## src/rtl/start_stop_ctrl_pkg.sv

```systemverilog
// Shared state encoding and default timing constants for the start/stop control path.
package start_stop_ctrl_pkg;

  typedef enum logic [1:0] {
    ST_IDLE = 2'b00,
    ST_RUN  = 2'b01,
    ST_STOP = 2'b10
  } state_t;

  localparam int unsigned DEFAULT_DEBOUNCE_CYCLES = 500000;
  localparam int unsigned DEFAULT_CNT_W           = 19;
  localparam int unsigned DEFAULT_HOLD_CYCLES     = 100000000;

  // Width of a counter that must reach n-1.
  function automatic int unsigned cnt_width(input int unsigned n);
    return (n < 2) ? 1 : $clog2(n);
  endfunction

endpackage

```

## src/rtl/start_stop_ctrl_if.sv

```systemverilog
// Pushbutton input and run/stop enables exchanged between the control stage and its neighbours.
interface start_stop_ctrl_if;
  logic key_n;
  logic run;
  logic stop;
  logic press_pulse;
  logic key_db;
  logic clr_pulse;

  modport master (
    output key_n,
    input  run,
    input  stop,
    input  press_pulse,
    input  key_db,
    input  clr_pulse
  );

  modport slave (
    input  key_n,
    output run,
    output stop,
    output press_pulse,
    output key_db,
    output clr_pulse
  );
endinterface

```

## src/rtl/start_stop_ctrl_key_debounce.sv

```systemverilog
// Two-flop synchroniser plus stable-level debounce of an active-low pushbutton.
module key_debounce
  import start_stop_ctrl_pkg::*;
#(
  parameter int unsigned DEBOUNCE_CYCLES = DEFAULT_DEBOUNCE_CYCLES,
  parameter int unsigned CNT_W           = DEFAULT_CNT_W
) (
  input  logic clk,
  input  logic rst,
  input  logic key_n,
  output logic key_db
);

  logic [1:0]       sync;
  logic             s_key;
  logic [CNT_W-1:0] cnt;

  // Synchroniser resets to the released level so a reset never looks like a press.
  always_ff @(posedge clk or posedge rst) begin
    if (rst) begin
      sync <= '1;
    end else begin
      sync <= {sync[0], key_n};
    end
  end

  assign s_key = ~sync[1];

  always_ff @(posedge clk or posedge rst) begin
    if (rst) begin
      cnt    <= '0;
      key_db <= 1'b0;
    end else if (s_key == key_db) begin
      cnt <= '0;
    end else if (cnt == CNT_W'(DEBOUNCE_CYCLES - 1)) begin
      key_db <= s_key;
      cnt    <= '0;
    end else begin
      cnt <= cnt + CNT_W'(1);
    end
  end

endmodule

```

## src/rtl/start_stop_ctrl.sv

```systemverilog
// Debounced pushbutton -> single press strobe -> IDLE/RUN/STOPPED enables.
// Optional hold-to-clear behaviour is built when HOLD_CLEAR_EN is defined.
module start_stop_ctrl
  import start_stop_ctrl_pkg::*;
#(
  parameter int unsigned DEBOUNCE_CYCLES = DEFAULT_DEBOUNCE_CYCLES,
  parameter int unsigned CNT_W           = DEFAULT_CNT_W,
  parameter int unsigned HOLD_CYCLES     = DEFAULT_HOLD_CYCLES
) (
  input  logic clk,
  input  logic rst,
  start_stop_ctrl_if.slave bus
);

  logic   key_db;
  logic   key_db_q;
  logic   press_pulse;
  logic   clr_pulse;
  state_t state;
  state_t state_nxt;

  if (HOLD_CYCLES < 2) begin : g_bad_hold
    $error("HOLD_CYCLES must be at least 2");
  end

  key_debounce #(
    .DEBOUNCE_CYCLES (DEBOUNCE_CYCLES),
    .CNT_W           (CNT_W)
  ) u_key_debounce (
    .clk    (clk),
    .rst    (rst),
    .key_n  (bus.key_n),
    .key_db (key_db)
  );

  always_ff @(posedge clk or posedge rst) begin
    if (rst) begin
      key_db_q    <= 1'b0;
      press_pulse <= 1'b0;
    end else begin
      key_db_q    <= key_db;
      press_pulse <= key_db & ~key_db_q;
    end
  end

`ifdef HOLD_CLEAR_EN
  localparam int unsigned HOLD_W = cnt_width(HOLD_CYCLES);

  logic [HOLD_W-1:0] hold_cnt;

  // Counter saturates at its terminal value, so only one strobe per hold.
  always_ff @(posedge clk or posedge rst) begin
    if (rst) begin
      hold_cnt  <= '0;
      clr_pulse <= 1'b0;
    end else if (!key_db) begin
      hold_cnt  <= '0;
      clr_pulse <= 1'b0;
    end else begin
      clr_pulse <= (hold_cnt == HOLD_W'(HOLD_CYCLES - 2));
      if (hold_cnt != HOLD_W'(HOLD_CYCLES - 1)) begin
        hold_cnt <= hold_cnt + HOLD_W'(1);
      end
    end
  end
`else
  assign clr_pulse = 1'b0;
`endif

  always_ff @(posedge clk or posedge rst) begin
    if (rst) begin
      state <= ST_IDLE;
    end else begin
      state <= state_nxt;
    end
  end

  always_comb begin
    state_nxt = state;
    if (clr_pulse) begin
      state_nxt = ST_IDLE;
    end else if (press_pulse) begin
      unique case (state)
        ST_IDLE: state_nxt = ST_RUN;
        ST_RUN:  state_nxt = ST_STOP;
        ST_STOP: state_nxt = ST_RUN;
        default: state_nxt = ST_IDLE;
      endcase
    end
  end

  // Encoding gives run and stop their own state bit, so both come straight off flops.
  assign bus.run         = state[0];
  assign bus.stop        = state[1];
  assign bus.press_pulse = press_pulse;
  assign bus.key_db      = key_db;
  assign bus.clr_pulse   = clr_pulse;

endmodule

```

## src/flat_wrapper.sv

```systemverilog
// flat-port wrapper written by rule: the top's interface ports become plain ports
module start_stop_ctrl_flat import start_stop_ctrl_pkg::*;
#(
  parameter int unsigned DEBOUNCE_CYCLES = DEFAULT_DEBOUNCE_CYCLES,
  parameter int unsigned CNT_W           = DEFAULT_CNT_W,
  parameter int unsigned HOLD_CYCLES     = DEFAULT_HOLD_CYCLES
)
  (clk, rst, bus_key_n, bus_run, bus_stop, bus_press_pulse, bus_key_db, bus_clr_pulse);
  start_stop_ctrl_if bus_i ();
  input  logic clk;
  input  logic rst;
  input wire logic [$bits(bus_i.key_n)-1:0] bus_key_n;
  output wire logic [$bits(bus_i.run)-1:0] bus_run;
  output wire logic [$bits(bus_i.stop)-1:0] bus_stop;
  output wire logic [$bits(bus_i.press_pulse)-1:0] bus_press_pulse;
  output wire logic [$bits(bus_i.key_db)-1:0] bus_key_db;
  output wire logic [$bits(bus_i.clr_pulse)-1:0] bus_clr_pulse;
  assign bus_i.key_n = bus_key_n;
  assign bus_run = bus_i.run;
  assign bus_stop = bus_i.stop;
  assign bus_press_pulse = bus_i.press_pulse;
  assign bus_key_db = bus_i.key_db;
  assign bus_clr_pulse = bus_i.clr_pulse;
  start_stop_ctrl #(.DEBOUNCE_CYCLES(DEBOUNCE_CYCLES), .CNT_W(CNT_W), .HOLD_CYCLES(HOLD_CYCLES)) u_core (.clk(clk), .rst(rst), .bus(bus_i));
endmodule
```

## config.mk

```make
export PLATFORM = asap7
export DESIGN_NAME = start_stop_ctrl_flat
export DESIGN_NICKNAME = d
export VERILOG_FILES = /design/src/rtl/start_stop_ctrl_pkg.sv /design/src/rtl/start_stop_ctrl_if.sv /design/src/rtl/start_stop_ctrl_key_debounce.sv /design/src/rtl/start_stop_ctrl.sv /design/src/flat_wrapper.sv
export SDC_FILE = /design/constraint.sdc
export NUM_CORES = 1
export LEC_CHECK = 0
export BUFFER_PORTS_ARGS = -buffer_cell BUFx4_ASAP7_75t_R
export CAP_MARGIN = 10
export CORE_MARGIN = 0.5
export CORE_UTILIZATION = 40
export CORNER = WC
export CTS_CLUSTER_DIAMETER = 30
export CTS_CLUSTER_SIZE = 16
export DETAILED_ROUTE_END_ITERATION = 10
export HOLD_SLACK_MARGIN = 10.0
export PLACE_DENSITY = 0.62
export RECOVER_POWER = 50
export SETUP_SLACK_MARGIN = 10.0
export SYNTH_ARGS = -nofsm -noshare
export SYNTH_HDL_FRONTEND = slang
export SYNTH_HIERARCHICAL = 1
export SYNTH_MINIMUM_KEEP_SIZE = 0
export SYNTH_SLANG_ARGS = --single-unit
export TNS_END_PERCENT = 1
```

## constraint.sdc

```tcl
# times in ps, capacitances in fF
create_clock -name clk -period 1060 [get_ports clk]
set_input_delay 159 -clock clk [delete_from_list [all_inputs] [get_ports clk]]
set_output_delay 159 -clock clk [all_outputs]
set_load 5 [all_outputs]
```

Word-level counts from Yosys, hierarchy flattened
Cells that the tools add are included.

cells by class
  multipliers = 0
  order comparisons = 0
  shift operators = 0
  eq/ne operators = 4
  muxes and demuxes = 3
  reduce and logical (&&, ||, !) cells = 3
  div/mod/pow operators = 0
  add/sub/neg operators = 1
  bitwise gates (word level) = 4

operators with widths
  cell                                                  number
  two-way mux 19 bit                                    2
  adder 19 x 1 -> 19 bit (second input constant)        1
  equality test 19 bit (second input constant)          1
  case mux 2 bit (2 select lines)                       1
  inverter 1 bit                                        3
  equality test 2 x 1 -> 1 bit (second input constant)  1
  equality test 2 bit (second input constant)           1
  logical NOT 2 bit                                     1
  AND reduction 2 bit                                   1
  OR reduction 2 bit                                    1
  AND 1 bit                                             1
  equality test 1 bit                                   1

storage, ports and cells
  memories kept = 0
  bits in latches = 0
  output and inout bits = 5
  register bits = 26
  ROM bits = 0
  logic and storage cells = 21
  memory bits (writable) = 0
  bits of input ports = 3

Logic depth before layout (Yosys ltp)
Gate-level depths: netlist of run 1.

  depth after elaboration = 4
  gate-level depth with buffers = 6
  mapped depth without buffers = 4

Cells and area by module
Netlist of run 1, hierarchy kept.

modules (own cells, without submodules)
  module           cells each  area an instance (µm²)  seq. area each (µm²)  times used
  key_debounce     99          16.096                  8.340                 1
  start_stop_ctrl  15          2.318                   1.516                 1

Least setup slack after synthesis of run 1
Ideal clock, no wire load.

  path kind = reg2reg
  from = register u_core.u_key_debounce.cnt[0]
  to = register u_core.u_key_debounce.cnt[10]
  setup time = 35.0 ps
  path buffers = 1
  period minus slack after synthesis = 407.1 ps
  setup slack = 652.9 ps
  stages on the path, launching flop included = 6
  arrival = 372.0 ps
  required time = 1025.0 ps
  cells stage by stage = DFFASRHQNx1 -> OR5x2 -> BUFx6f -> OR4x1 -> NAND2x1 -> AND3x2

on the way
  cells in the longest elaborated chain, start to end = 3
  elaborated cells between the ends (all ways) = 4
  those cells by class = add/sub (1); eq/ne (1); mux (2)

ends and longest elaborated chain
  element                                                                line                                                                    source
  start: declaration                                                     start_stop_ctrl_key_debounce.sv:16                                      logic [CNT_W-1:0] cnt;
  start signal: assignment                                               start_stop_ctrl_key_debounce.sv:39                                      cnt <= cnt + CNT_W'(1);
  adder 19 x 1 -> 19 bit / equality test 19 bit (equally long branches)  start_stop_ctrl_key_debounce.sv:39, start_stop_ctrl_key_debounce.sv:35
  two-way mux 19 bit (*)                                                 start_stop_ctrl_key_debounce.sv:35                                      end else if (cnt == CNT_W'(DEBOUNCE_CYCLES - 1)) begin
  two-way mux 19 bit (*)                                                 start_stop_ctrl_key_debounce.sv:33                                      end else if (s_key == key_db) begin

Every way passes the cells marked *; elsewhere a longest branch is shown, timed or not.
A chain may end at the register's enable or synchronous reset.

Worst setup path in the final report of run 1
  from = register u_core.u_key_debounce.cnt[0]
  to = register u_core.u_key_debounce.cnt[12]

The elaborated chain is that of the path after synthesis.

==> results of run 1 <==
==> metal layers <==
layer / vias to the layer above / wire length (um)
M1: 413 / -
M2: 640 / 120
M3: 33 / 136
M4: 7 / 9
M5: 0 / 5
M6: 0 / 0
M7: - / 0
==> critical path, stage by stage (launching register included) <==
cell and delay [ps]:
DFFASRHQNx1 130, OR5x2 130, OR4x2 89, XOR2x2 54
AND2x2 28
==> registers in the layout, indices dropped and copies added, names as in the netlist <==
signal                        flops
u_core/bus.press_pulse            1
u_core/u_key_debounce/cnt        19
u_core/u_key_debounce/key_db      1
u_core/key_db_q                   1
u_core/state                      2
u_core/u_key_debounce/sync        2
==> cell usage after synthesis (all sizes together) <==
cell type  number  area (sq um)
OR4             6         0.656
INV             9         0.423
OR5             3         0.365
BUF             6         0.671
AND2            6         0.525
AO21            1         0.102
OAI21           7         0.816
TIEHI           2        0.0875
OR2             4         0.379
XOR2            4         0.642
NOR3            1         0.160
TIELO           1        0.0437
OR3             9         0.787
OA21            1         0.102
OA211           2         0.233
DFFASRHQN      26          9.86
AND3           13          1.15
XNOR2           2         0.321
OA31            1         0.219
NAND2          10         0.875
==> cells by family (layout without fill, tap and decap cells) <==
group / after synthesis / after routing / share of synthesized area [%]
compound gates: 12 / 12 / 8.00
flops: 26 / 26 / 53.5
simple gates: 52 / 52 / 26.6
buf+inv: 15 / 20 / 5.94
xor+xnor: 6 / 6 / 5.23
other cells: 3 / 27 / 0.713
==> power breakdown <==
group,total [uW],internal [uW],switching (uW),leakage (uW)
registers,13.6,13.3,0.320,0.0488
clock network,11.3,4.78,6.55,0.00613
logic,2.34,0.698,1.49,0.147
total,27.3,18.7,8.36,0.202
==> cells in the final DEF (no fill, tap or decap), drive strengths merged <==
cell type   n
OAI21       7
OR3         9
INV         9
OA211       2
OR4         6
BUF        11
DFFASRHQN  26
OA21        1
TIEHI      26
XOR2        4
OR5         3
NAND2      10
AO21        1
TIELO       1
XNOR2       2
NOR3        1
AND3       13
OR2         4
OA31        1
AND2        6
==> area by class of cell <==
type,count,area [sq um]
Clock buffer,4,0.394
Fill cell,236,22.1
Inverter,9,0.423
Multi-Input combinational cell,70,7.33
Sequential cell,26,9.86
Tap cell,48,1.40
Tie cell,27,1.18
Timing Repair Buffer,7,0.685
==> worst max-delay path by stage <==
stage / endpoint / slack [ps] / cells after the start
6_report: u_core/u_key_debounce/cnt[12] / 607 / 4
5_1_grt: u_core/u_key_debounce/cnt[12] / 599 / 4
4_1_cts: u_core/u_key_debounce/cnt[12] / 608 / 4
3_5_place_dp: u_core/u_key_debounce/cnt[14] / 614 / 4
3_3_place_gp: u_core/u_key_debounce/cnt[14] / 621 / 4
2_1_floorplan: u_core/u_key_debounce/cnt[10] / 653 / 5
==> metrics by stage <==
step / instances / utilization [%] / setup WS (ps) / power, uW
finish: 191 / 49.0 / 607 / 27.3
global route: 191 / 49.0 / 599 / 28.4
CTS: 191 / 49.0 / 608 / 27.6
detailed placement: 187 / 48.1 / 614 / 16.4
global placement: 187 / 48.1 / 621 / 16.4
floorplan: 138 / - / 653 / 16.1
==> metrics.yaml, run 1 <==
cts:
  cts_root_buf: "BUFx2"
  cts.sinks: 26
  htreeDepth: 1
  clk_latency_ps: 75
  cts_buffers: 3
  ctsHoldBuffers: 0
  clk_pin_slew_worst_paths_ps: 69
  clock_path_buffers: 2
  cts_tree: "built"
  ctsResizeCount: 0
  post-cts-setup-buffer-count: 0
sta:
  relSlewSlack_pct: 51.7
  fin_hold_ws_ps: 66.8
  worstMarginPinSlew_ps: 154
  final-hold-violation-count: 0
  period_share_pct: 42.8
  slew_violations: 0
  clock.fmax_mhz: 2210
  clock_skew_ps: 9.97
  finalSetupViolCount: 0
  rsz0062_at_grt: "false"
  period_needed_ps: 453
  setup_tns_ps: 0
drt:
  drt_first_iter_violations: 18
  wirelength_um: 272
  vias_per_cell: 5.72
  drt-pass1-iter-count: 2
  final_antenna_net_count: 0
  wire_per_inst_um: 1.42
  drc: 0
  vias: 1093
synthesis:
  ys_warn_count: 34
  synthCells: 114
  synth-seq-cells: 26
  synth_area_sq_um: 18.4
  synth.distinct_cells: 27
  avgSynthCellArea_sq_um: 0.162
  seq_area_frac_synth_pct: 53.5
worst_hold_path:
  hold_depth: 1
  min_path_type: "register to register"
  hold_path_end: "u_core/u_key_debounce/sync[1]"
  min_from: "u_core/u_key_debounce/sync[0]"
floorplan:
  start_util_pct: 42.4
  design.die.area_sq_um: 60.6
  num_io_pins: 8
  dieHeight_um: 7.79
  std_cell_rows: 24
  die_w_um: 7.79
  design.core.area_sq_um: 43.4
setup_path:
  crit-reg2reg-launch: "u_core/u_key_debounce/cnt[0]"
  crit_path_start_kind: "register"
  crit_fanout: 13
  r2r_end: "u_core/u_key_debounce/cnt[12]"
  r2r_slack_ps: 607
  reg2reg_depth: 4
  end_kind: "register"
  critPathKind: "register to register"
  crit_start: "u_core/u_key_debounce/cnt[0]"
  worstPathArrival_ps: 505
  critical_path_required_ps: 1112
placed_design:
  place_area_sq_um: 20.9
  portBuffers: 6
  place_congestion: 0.507
  dp_hpwl_um: 195
cells_and_area:
  num-nets-final: 147
  drive_gt1_share_pct: 27.3
  design_area_sq_um: 21.3
  syn2layout_area_growth_pct: 15.5
  antenna_cells: 0
job:
  drv_cap: 0
global_route:
  grt_use_m3_pct: 12.5
  first_global_vias: 1037
  grt.m4_usage_pct: 1.13
  grt_overflow: 0
  grt.busiest_layer: "M2"
  grtUsageTotal_pct: 6.21
  grt_pass1_wl_um: 461
  grt_use_m2_pct: 14.3
  grt_max_degree: 23
run_status:
  outcome: "completed"
power_and_ir_drop:
  p_per_area_nw_per_um2: 1280
  ir_worst_vdd_mv: 0.408
  power.leakage_uw: 0.202
Power figures use the tool's default switching activity.
==> run 2: changes to the inputs <==
Settings changed: ABC_AREA set to 1, PLACE_DENSITY 0.62 to 0.64.
Clock period 1060 ps to 400 ps, I/O delays scaled along.
==> run 2 against run 1 <==
Clock power increased by 130%. Wire length increased by 25%. Worst hold slack got worse by 36 ps. Synthesized cell count increased by 38%. Register-to-register slack got worse by 580 ps. Largest power group unchanged. Design area increased by 27%. Non-clock buffer count increased by 12.
==> metrics.yaml, run 2 <==
run_status:
  outcome: "completed"
cts:
  cts_tree: "built"
  clk_latency_ps: 78  # +3 ps
  cts.sinks: 26  # unchanged
  cts_buffers: 3  # unchanged
  htreeDepth: 1  # unchanged
  clk_pin_slew_worst_paths_ps: 74  # +5 ps
  cts_root_buf: "BUFx2"
  clock_path_buffers: 2  # unchanged
setup_path:
  worstPathArrival_ps: 424  # -81 ps
  critPathKind: "register to register"
  critical_path_required_ps: 454  # -658 ps
  crit_path_start_kind: "register"
  end_kind: "register"
  crit_fanout: 8  # -5
cells_and_area:
  fillers: 295  # +25%
  drive_gt1_share_pct: 22.7  # -4.6 points
  register_area_sq_um: 9.86  # unchanged
  top_register: "u_core/u_key_debounce/cnt"
  multi_input_area_sq_um: 10.9  # +49%
  largest_register_ffs: 19  # unchanged
  top_regs: "u_core/u_key_debounce/cnt: 19 flops, u_core/state: 2 flops, u_core/u_key_debounce/sync: 2 flops"
  final_cell_mix: "DFFASRHQNx1 (26), TIEHIx1 (26), INVx1 (25)"
  syn2layout_area_growth_pct: 19.9
  num-nets-final: 207  # +41%
  antenna_cells: 0  # unchanged
  design_area_sq_um: 26.9  # +27%
placed_design:
  dp_hpwl_um: 282  # +45%
  place_congestion: 0.523  # +3.2%
  preCtsSetupSlack_ps: 18.7  # -596 ps
  place_area_sq_um: 26.2  # +25%
  portBuffers: 6  # unchanged
synthesis:
  ys_async_sr_fraction_pct: 100  # unchanged
  ys.flop_type: "DFFASRHQNx1"
  ys_top_cells_by_area: "DFFASRHQNx1 (44%), NOR2x1 (8.2%), NAND2x1 (7.0%)"
  synthCells: 157  # +38%
  ys_warn_count: 34  # unchanged
  avgSynthCellArea_sq_um: 0.143  # -12%
  synth.distinct_cells: 24  # -11%
  yosysTopAreaCell: "DFFASRHQNx1"
  synth_common_cells: "DFFASRHQNx1 (26), INVx1 (25), NOR2x1 (21)"
  synth_xor_area_share_pct: 2.92  # -2.3 points
  synth_comb_area_leader: "simple AND/OR/NAND/NOR gates"
  synthSimpleGateAreaFrac_pct: 36.5  # +9.8 points
  synth_area_sq_um: 22.4  # +22%
  seq_area_frac_synth_pct: 43.9  # -9.6 points
  synth_most_common_cell: "DFFASRHQNx1"
  synth.top_cell.area_share_pct: 43.9  # -9.6 points
  synth-compound-area-share_pct: 9.42  # +1.4 points
  synth-adder-area-share_pct: 0  # unchanged
  synth-seq-cells: 26  # unchanged
sta:
  relSlewSlack_pct: 47.4  # -4.4 points
  rsz0062_at_grt: "true"
  period_share_pct: 92.6  # +50 points
  worstMarginPinSlew_ps: 168  # +13.9 ps
  clock.fmax_mhz: 2700  # +22%
  final-hold-violation-count: 0  # unchanged
  clock_skew_ps: 11.0  # +1.08 ps
  slew_violations: 0  # unchanged
  period_needed_ps: 370  # -82.9 ps
  fin_ws_ps: 29.6  # -577 ps
  setup_tns_ps: 0  # unchanged
  finalSetupViolCount: 0  # unchanged
power_and_ir_drop:
  p_per_area_nw_per_um2: 2560  # +99%
  power.leakage_uw: 0.250  # +24%
  fin_total_pwr_uw: 68.9  # +150%
  ir_worst_vdd_mv: 0.980  # +140%
drt:
  drc: 0  # unchanged
  wire_per_inst_um: 1.32  # -7.1%
  wirelength_um: 340  # +25%
  drt-pass1-iter-count: 2  # unchanged
  wl_m3_um: 181  # +33%
  vias: 1379  # +26%
  m2_length_um: 130  # +8.3%
  drt_first_iter_violations: 20  # +2
  wl_m4_um: 18  # +100%
  final_antenna_net_count: 0  # unchanged
  vias_per_cell: 5.37  # -6.2%
global_route:
  grt_pass1_wl_um: 600  # +30%
  grt_overflow: 0  # unchanged
  grt_max_degree: 16  # -30%
  first_global_vias: 1337  # +29%
  grtUsageTotal_pct: 7.00  # +0.80 points
floorplan:
  dieHeight_um: 8.49  # +9.0%
  std_cell_rows: 27  # +13%
  die_w_um: 8.49  # +9.0%
  start_util_pct: 41.6  # -0.83 points
  design.die.area_sq_um: 72.1  # +19%
  num_io_pins: 8  # unchanged
  design.core.area_sq_um: 53.9  # +24%
job:
  drv_cap: 0  # unchanged
worst_hold_path:
  min_path_type: "input pin to register"
==> run 2: critical path, stage by stage, from the launching register on <==
cell         delay [ps]
DFFASRHQNx1         121
NOR2x2               39
NAND2x2              50
NOR2x1               53
NAND2x1              44
OAI21x1              23
AOI21x1              18
==> run 2: layout make-up <==
cell class                      count  area share [%]
Clock inverter                      1           0.271
Tie cell                           27            4.39
Clock buffer                        3           0.813
Sequential cell                    26            36.6
Inverter                           29            5.31
Multi-Input combinational cell     98            40.7
Tap cell                           54            5.85
Timing Repair Buffer               19            6.07
==> run 2: timing repair <==
| item | 4_1_cts | 5_1_grt |
|---|---|---|
| setup buffers | 0 | 1 |
| gates resized for setup | 0 | 0 |
| hold buffers | 3 | 1 |
| setup endpoints to repair | 0 | 7 |
| endpoints found under the hold margin | 5 | 4 |
==> run 2: logic make-up (layout without fill, tap and decap cells) <==
logic type | Yosys count | in the layout
AOI/OAI and AO/OA | 19 | 19
and+or+nand+nor | 75 | 75
DFF | 26 | 26
buffers and inverters | 30 | 52
xor gates and xnor gates | 4 | 4
other | 3 | 27
==> run 2: final timing paths <==
| check | start | to | slack (ps) | depth (start not counted) |
|---|---|---|---|---|
| max | u_core/u_key_debounce/cnt[0] | u_core/u_key_debounce/cnt[18] | 30 | 6 |
| min | bus_key_n | u_core/u_key_debounce/sync[0] | 31 | 3 |
| max reg2reg | u_core/u_key_debounce/cnt[0] | u_core/u_key_debounce/cnt[18] | 30 | 6 |
| min reg2reg | u_core/u_key_debounce/sync[0] | u_core/u_key_debounce/sync[1] | 67 | 1 |
| max in group asynchronous | rst | u_core/u_key_debounce/cnt[10] | 186 | 5 |
| min in group asynchronous | rst | u_core/state[1] | 38 | 4 |
==> run 2: per-stage QoR <==
| step | utilization, % | std cells | hold WS [ps] |
|---|---|---|---|
| floorplan | - | 181 | 41.1 |
| global placement | 48.6 | 248 | 67.3 |
| detailed placement | 48.6 | 248 | 69.7 |
| CTS | 49.5 | 255 | 11.4 |
| global route | 49.9 | 257 | 25.7 |
| finish | 49.9 | 257 | 30.6 |
==> run 2: report_power, final <==
part | leakage [uW] | switching, uW | total [uW] | internal [uW]
logic | 0.197 | 4.86 | 7.33 | 2.28
registers | 0.0488 | 0.853 | 36.0 | 35.1
clock network | 0.00389 | 18.6 | 25.6 | 7.02
==> run 2: routing by layer <==
metal | up-vias | part of all wire [%] | global-route usage [%]
M7 | - | 0 | 0
M6 | 0 | 0 | 0
M5 | 2 | 2.9 | 2.62
M4 | 11 | 5.3 | 1.43
M3 | 45 | 53 | 14.5
M2 | 774 | 38 | 15.5
M1 | 547 | - | -
